`config.mk`:
```
export PLATFORM = asap7
export DESIGN_NAME = window_3x3_feeder
export DESIGN_NICKNAME = d
export VERILOG_FILES = /design/src/rtl/window_3x3_feeder.sv
export SDC_FILE = /design/constraint.sdc
export NUM_CORES = 1
export LEC_CHECK = 0
export ABC_AREA = 1
export BUFFER_PORTS_ARGS = -buffer_cell BUFx2_ASAP7_75t_R
export CORE_UTILIZATION = 57
export CORNER = TC
export CTS_BUF_LIST = BUFx4_ASAP7_75t_R
export DETAILED_ROUTE_END_ITERATION = 12
export PLACE_DENSITY = 0.77
export SYNTH_ARGS = -nofsm -noshare
export SYNTH_HDL_FRONTEND = slang
export SYNTH_SLANG_ARGS = --single-unit
export TNS_END_PERCENT = 100
```
`constraint.sdc`:
```
# times in ps, capacitances in fF
create_clock -name clk -period 260 [get_ports clk]
set_clock_uncertainty 10 [all_clocks]
set_input_delay 13 -clock clk [delete_from_list [all_inputs] [get_ports clk]]
set_output_delay 13 -clock clk [all_outputs]
set_load 0.5 [all_outputs]
```
`src/rtl/window_3x3_feeder.sv`:
```
// 3x3 sliding-window feeder: keeps two image lines, hands each complete window to the neuron
// and holds the pixel stream off until the neuron reports completion.
module window_3x3_feeder #(
   parameter int IMG_W = 8,
   parameter int IMG_H = 8,
   parameter int PIX_W = 9
) (
   input  logic                  clk,
   input  logic                  rst,
   input  logic                  pix_valid,
   input  logic [PIX_W-1:0]      pix_data,
   output logic                  pix_ready,
   output logic [8:0][PIX_W-1:0] win_data,
   output logic                  start_,
   input  logic                  neur_end_,
   output logic                  frame_done
);

   localparam int CW = $clog2(IMG_W);
   localparam int RW = $clog2(IMG_H);

   typedef enum logic [1:0] {
      FILL      = 2'd0,
      ISSUE     = 2'd1,
      WAIT_DONE = 2'd2,
      FRAME_END = 2'd3
   } state_t;

   state_t           state;
   state_t           state_nxt;
   logic [CW-1:0]    col;
   logic [RW-1:0]    row;
   logic             run_q;
   logic             end_q;
   logic             last_q;
   logic             accept;
   logic             win_ok;
   logic             last_pix;
   logic             end_rise;
   logic [PIX_W-1:0] tap_top;
   logic [PIX_W-1:0] tap_mid;

   // line2 holds row-2, line1 holds row-1; prev_* hold columns col-2 ([0]) and col-1 ([1])
   logic [PIX_W-1:0] line1 [IMG_W];
   logic [PIX_W-1:0] line2 [IMG_W];
   logic [PIX_W-1:0] prev_top [2];
   logic [PIX_W-1:0] prev_mid [2];
   logic [PIX_W-1:0] prev_bot [2];

   assign tap_top  = line2[col];
   assign tap_mid  = line1[col];
   assign accept   = pix_valid && pix_ready;
   assign win_ok   = accept && (row >= RW'(2)) && (col >= CW'(2));
   assign last_pix = (row == RW'(IMG_H - 1)) && (col == CW'(IMG_W - 1));
   assign end_rise = neur_end_ && !end_q;

   // Pixel storage is never reset; stale contents are overwritten before any window uses them.
   always_ff @(posedge clk) begin
      if (accept) begin
         line2[col]  <= tap_mid;
         line1[col]  <= pix_data;
         prev_top[0] <= prev_top[1];
         prev_mid[0] <= prev_mid[1];
         prev_bot[0] <= prev_bot[1];
         prev_top[1] <= tap_top;
         prev_mid[1] <= tap_mid;
         prev_bot[1] <= pix_data;
      end
   end

   always_ff @(posedge clk or posedge rst) begin
      if (rst) begin
         state    <= FILL;
         col      <= '0;
         row      <= '0;
         run_q    <= 1'b0;
         end_q    <= 1'b0;
         last_q   <= 1'b0;
         win_data <= '0;
      end else begin
         state <= state_nxt;
         run_q <= 1'b1;
         end_q <= neur_end_;
         if (accept) begin
            if (col == CW'(IMG_W - 1)) begin
               col <= '0;
               row <= (row == RW'(IMG_H - 1)) ? '0 : row + RW'(1);
            end else begin
               col <= col + CW'(1);
            end
         end
         if (win_ok) begin
            win_data[0] <= prev_top[0];
            win_data[1] <= prev_top[1];
            win_data[2] <= tap_top;
            win_data[3] <= prev_mid[0];
            win_data[4] <= prev_mid[1];
            win_data[5] <= tap_mid;
            win_data[6] <= prev_bot[0];
            win_data[7] <= prev_bot[1];
            win_data[8] <= pix_data;
            last_q      <= last_pix;
         end
      end
   end

   always_comb begin
      state_nxt = state;
      case (state)
         FILL:      if (win_ok) state_nxt = ISSUE;
         ISSUE:     state_nxt = WAIT_DONE;
         WAIT_DONE: if (end_rise) state_nxt = last_q ? FRAME_END : FILL;
         FRAME_END: state_nxt = FILL;
         default:   state_nxt = FILL;
      endcase
   end

   // run_q keeps pix_ready low until the first edge after reset is released
   always_comb begin
      pix_ready  = 1'b0;
      start_     = 1'b0;
      frame_done = 1'b0;
      case (state)
         FILL:      pix_ready  = run_q;
         ISSUE:     start_     = 1'b1;
         FRAME_END: frame_done = 1'b1;
         default:   ;
      endcase
   end

endmodule
```
-- After elaboration in Yosys (flattened, before gate mapping)
Memories as Yosys holds them, arrays and structs flattened. A register that Yosys moved wholly into a read port is not among the register bits.
Index checks and enable logic that the tools add are counted.
- memory bits (writable): 198
- memories kept: 5
- bits of input ports: 13
- register bits after elaboration: 65
- word-level logic and storage cells: 48
- order comparisons: 2
- mux-type cells: 11
- equality and inequality tests: 7
- $add $sub $neg: 2
- reductions and logical operators: 9
- memory list (memory ; words ; bits a word ; rd ports ; clocked after memory_dff ; write ports ; line ; RTL):
    line1 ; 8 ; 9 ; 1 ; 0 ; 1 ; 44 ; logic [PIX_W-1:0] line1 [IMG_W];
    line2 ; 8 ; 9 ; 1 ; 0 ; 1 ; 45 ; logic [PIX_W-1:0] line2 [IMG_W];
    prev_bot ; 2 ; 9 ; 2 ; 1 ; 2 ; 48 ; logic [PIX_W-1:0] prev_bot [2];
    prev_mid ; 2 ; 9 ; 2 ; 1 ; 2 ; 47 ; logic [PIX_W-1:0] prev_mid [2];
    prev_top ; 2 ; 9 ; 2 ; 1 ; 2 ; 46 ; logic [PIX_W-1:0] prev_top [2];
- operator list (operator ; count):
    2-bit case mux with 4 select lines ; 1
    3-bit by 1-bit adder with 3-bit output (second input constant) ; 2
    3-bit equality test (second input constant) ; 2
    3-bit by 2-bit greater-or-equal comparator with 1-bit output (second input constant) ; 2
    2-bit 2-to-1 mux ; 3
    3-bit 2-to-1 mux ; 2
    1-bit logical AND ; 5
    1-bit 2-to-1 mux ; 5
    2-bit equality test (second input constant) ; 2
    2-bit != test (second input constant) ; 2
    2-bit AND reduction ; 2
    2-bit by 1-bit equality test with 1-bit output (second input constant) ; 1
    2-bit zero test ; 1
    1-bit zero test ; 1

-- Longest topological paths before layout
- depth in word-level cells: 7
- depth in mapped cells: 9
- depth with buffers taken out: 7

-- Worst setup path before layout
OpenSTA, ideal clock, no wires.
- path kind: reg2reg
- start point: register state[0]
- end point: register row[2]
- cell stages (with the launch flop): 8
- data arrival time: 262.9 ps
- setup time: 24.9 ps
- buffers on the path: 2
- slack: -37.8 ps
- period minus slack after synthesis: 297.8 ps
- cell sequence: DFFASRHQNx1 > NAND3x2 > NOR2x2 > BUFx6f > NAND2x2 > BUFx6f > NOR2x1 > AOI21x1
- cells in the longest elaborated chain, start to end: 4
- RTL lines (element ; line ; RTL):
    start: declaration ; 29 ; state_t state;
    start signal: assignment ; 81 ; state <= state_nxt;
    2-bit zero test ; 123 ; case (state)
    1-bit 2-to-1 mux ; 123 ;
    1-bit logical AND ; 52 ; assign accept = pix_valid && pix_ready;
    2-bit AND reduction (no line) ; -- ;
    end signal: assignment ; 87 ; row <= (row == RW'(IMG_H - 1)) ? '0 : row + RW'(1);
    end: declaration ; 32 ; logic [RW-1:0] row;
Every way passes these cells.
A chain may end at the register's enable or synchronous reset.

-- Final worst setup path
- start point: register state[1]
- end point: memory line2[4][5]
- cells in the longest elaborated chain, start to end: 5
- RTL lines (element ; line ; RTL):
    2-bit zero test ; 123 ;
    1-bit 2-to-1 mux ; 123 ;
    1-bit logical AND ; 52 ;
    1-bit 2-to-1 mux ; 59 ; if (accept) begin
    1-bit 2-to-1 mux (not written as such) ; 60 ; line2[col] <= tap_mid;
    end: declaration ; 45 ;
Every way passes these cells.

==> impl_metrics.csv <==
group,metric,value,unit
placed_design,port_buffers,96,
finish,utilization,72.87,%
flow_run,maxCapViolations,0,
logic_synthesis,synth_flop_cell,"DFFHQNx1",
grt,grt_usage,12.09,%
drt,vias,14020,
timing,final.period_utilization,107.1,%
worst_setup_path,arrival,349,ps
floorplanning,dieArea,438.8,sq um
floorplanning,chipWidth,20.95,um
worst_setup_path,critical-path-top-delay-family,"simple AND/OR/NAND/NOR gates",
timing,max_freq,3592,MHz
worst_setup_path,slowest_delay,74,ps
worst_setup_path,cp-end-kind,"flop",
timing,period_needed,278.4,ps
logic_synthesis,avgSynthCellArea,0.1362,sq um
clock_network,cts_max_path_buffers,3,
worst_setup_path,crit_path_start_kind,"flop",
drt,drt_iter0_drc,260,
clock_network,tritoncts,"done",
worst_setup_path,path_class,"flop to flop",
grt,top_usage_layer,"M2",
drt,vias_per_cell,6.848,
floorplanning,ioPinCount,97,
timing,setup_slack,-18.38,ps
grt,grt-ovfl-total,0,
finish,syn2layout_area_growth,25.38,%
finish,final_layout_size_suffix_gt1_share,31.26,%
grt,m3_usage,25.58,%
placed_design,gp_congestion,0.5994,
drt,drt_first_pass_iters,5,
grt,grt_pass1_wl,6796,um
floorplanning,die_h,20.95,um
worst_setup_path,crit_required,330,ps
timing,finalMaxSlewViolations,0,
floorplanning,start_util,58.12,%
finish,fin_nets,1886,
timing,rsz0062_at_grt,"true",
worst_setup_path,slowest_stage,"DFFASRHQNx1",
timing,maxSlewHeadroom,53.14,%
clock_network,root_buffer,"BUFx4",
timing,finalHoldViolCount,0,
clock_network,clk_pin_slew,20,ps
placed_design,hpwl,2907,um
floorplanning,core,352.1,sq um
worst_setup_path,cp_cell_sequence,"NAND3x2, NOR2x2, BUFx6f, BUFx12f, AND3x4, BUFx6f, AOI21x1",
logic_synthesis,synthTopCellsByCount,"277 x AOI21x1, 225 x NOR2x1, 218 x INVx1",
logic_synthesis,synth.yosys.seq_area_share,45.26,%
logic_synthesis,synth_cell_type_count,31,
drt,routed_wl,4443,um
timing,worstMarginPinSlew,149.9,ps
logic_synthesis,synth_cells,1502,
clock_network,cts_made_buffers,49,
grt,use_m2,28.12,%
run_status,violations,"negative setup slack",
worst_setup_path,path_buf_inv,3,
worst_setup_path,crit_top_cell,"BUFx6f",
grt,grt_pass1_vias,12890,
pwr,pwr_density_cell,31920,nW/um^2
pwr,p_leak,221.3,nW
clock_network,htree_levels,2,
logic_synthesis,syn-cell-area,204.6,sq um
logic_synthesis,ys_ff_latch,290,
drt,ant_nets,0,
grt,grtUsagem4,2.431,%
pwr,vdd_drop_max,10900,uV
floorplanning,row_count,69,
finish,antenna_cells,0,
logic_synthesis,synthArstFlopShare,31.72,%
logic_synthesis,yosys.area.top_type_share,28.21,%
clock_network,clk_latency,100,ps
logic_synthesis,synth_top_cell_by_area,"DFFHQNx1",
drt,wl_per_cell,2.169,um
run_status,outcome,"finished with violations",
grt,grt_max_degree,39,
logic_synthesis,ys_warn_count,1,
timing,finalSetupViolCount,257,
clock_network,clock_sinks,290,
hold_path,hp-class,"input port to flop",
logic_synthesis,synth.most_common_cell,"AOI21x1",
worst_setup_path,critical_path.max_fanout,5,
finish,final_cells,2048,
placed_design,dp_cells,1855,
drt,drcViolationCount,0,
logic_synthesis,synth_area_leaders,"DFFHQNx1 28%, DFFASRHQNx1 17%, AOI21x1 16%, NOR2x1 9.6%, OAI21x1 7.2%",
per-layer routing:
| metal | share of wire (%) | wire length (um) |
|---|---|---|
| M5 | 2.9 | 127 |
| M2 | 37 | 1624 |
| M7 | 0 | 0 |
| M4 | 8.8 | 392 |
| M3 | 52 | 2298 |
| M6 | 0 | 0 |
stage by stage:
stage	power, mW	area [sq um]	setup TNS, ps	hold WS [ps]	setup slack, ps
final	8.190	256.6	-2797	9.092	-18.38
after CTS	7.970	249.9	-1974	5.166	-15.65
after global placement	6.649	226.5	-990.7	11.31	-13.94
after global routing	8.454	256.6	-4346	4.844	-24.09
after detailed placement	6.697	226.5	-1222	11.65	-14.59
after floorplan	5.938	214.6	-4387	-7.376	-32.20
worst register-to-register path, delay by kind of cell (launching register included):
family | cells | stage delay (ps)
AO/OA/AOI/OAI | 1 | 14
AND/OR/NAND/NOR | 3 | 86
buffers and inverters | 3 | 74
flip-flops | 1 | 74
cell usage in the layout (no fill, tap or decap), types with 5 or more instances in the layout:
cell / netlist / routed
DFFASRHQNx1: 92 / 92
AND2x2: 13 / 9
NAND2x1: 117 / 75
OAI21x1: 126 / 126
BUFx4: 2 / 81
BUFx3: 30 / 58
DFFHQNx1: 198 / 198
INVx1: 218 / 212
BUFx2: 29 / 144
BUFx6f: 30 / 70
AND3x4: 0 / 5
NAND2x2: 3 / 45
BUFx12f: 0 / 41
NOR2x1: 225 / 183
AOI21x1: 277 / 277
BUFx4f: 9 / 5
AO21x1: 46 / 46
OA21x2: 60 / 60
TIEHIx1: 1 / 93
INVx2: 1 / 7
NOR2x2: 2 / 45
power breakdown:
group / switching, mW / total [mW] / leakage [nW] / internal, mW
registers: 0.486 / 2.95 / 61.8 / 2.46
logic: 2.38 / 4.21 / 149 / 1.83
clock network: 0.479 / 1.04 / 10.1 / 0.556
total: 3.34 / 8.19 / 221 / 4.85
state kept, by name, summed over array words and instances, names as in the netlist:
name / flops
win_data: 81
line1: 72
line2: 72
prev_bot: 18
prev_mid: 18
prev_top: 18
col: 3
row: 3
state: 2
end_q: 1
last_q: 1
run_q: 1
worst paths after layout:
path,startpoint,to,slack (ps),depth (start not counted)
worst min-delay path,neur_end_,end_q,9,7
worst min register to register,prev_mid[0][7],win_data[34],39,1
worst max-delay path,state[1],line2[4][5],-18,7
worst max register to register,state[1],line2[4][5],-18,7
min in group asynchronous,rst,win_data[47],19,8
max in group asynchronous,rst,win_data[12],148,8
kinds of logic after synthesis:
group | share of synthesized area, %
buffers and inverters | 9.839
DFF | 45.26
AOI/OAI and AO/OA | 28.08
other | 0.02137
and+or+nand+nor | 16.56
xor gates and xnor gates | 0.2422
what timing repair did:
action / CTS / global route
endpoints found under the hold margin: 195 / 0
setup endpoints to repair: 230 / 269
setup buffers: 17 / 11
hold buffers: 50 / 0
pin swaps: 23 / 48
gates cloned: 22 / 6
gates resized for setup: 162 / 85
layout make-up:
| class | count | area, sq um |
|---|---|---|
| clock buffer | 81 | 8.267 |
| clock inverter | 7 | 0.4374 |
| fill | 1590 | 95.53 |
| inverter | 221 | 10.13 |
| multi-input combinational | 891 | 97.73 |
| sequential | 290 | 92.61 |
| tap | 138 | 4.024 |
| tie | 93 | 4.068 |
| timing repair buffer | 326 | 39.16 |
| timing repair inverter | 1 | 0.1458 |
(Power assumes the default switching activity.)
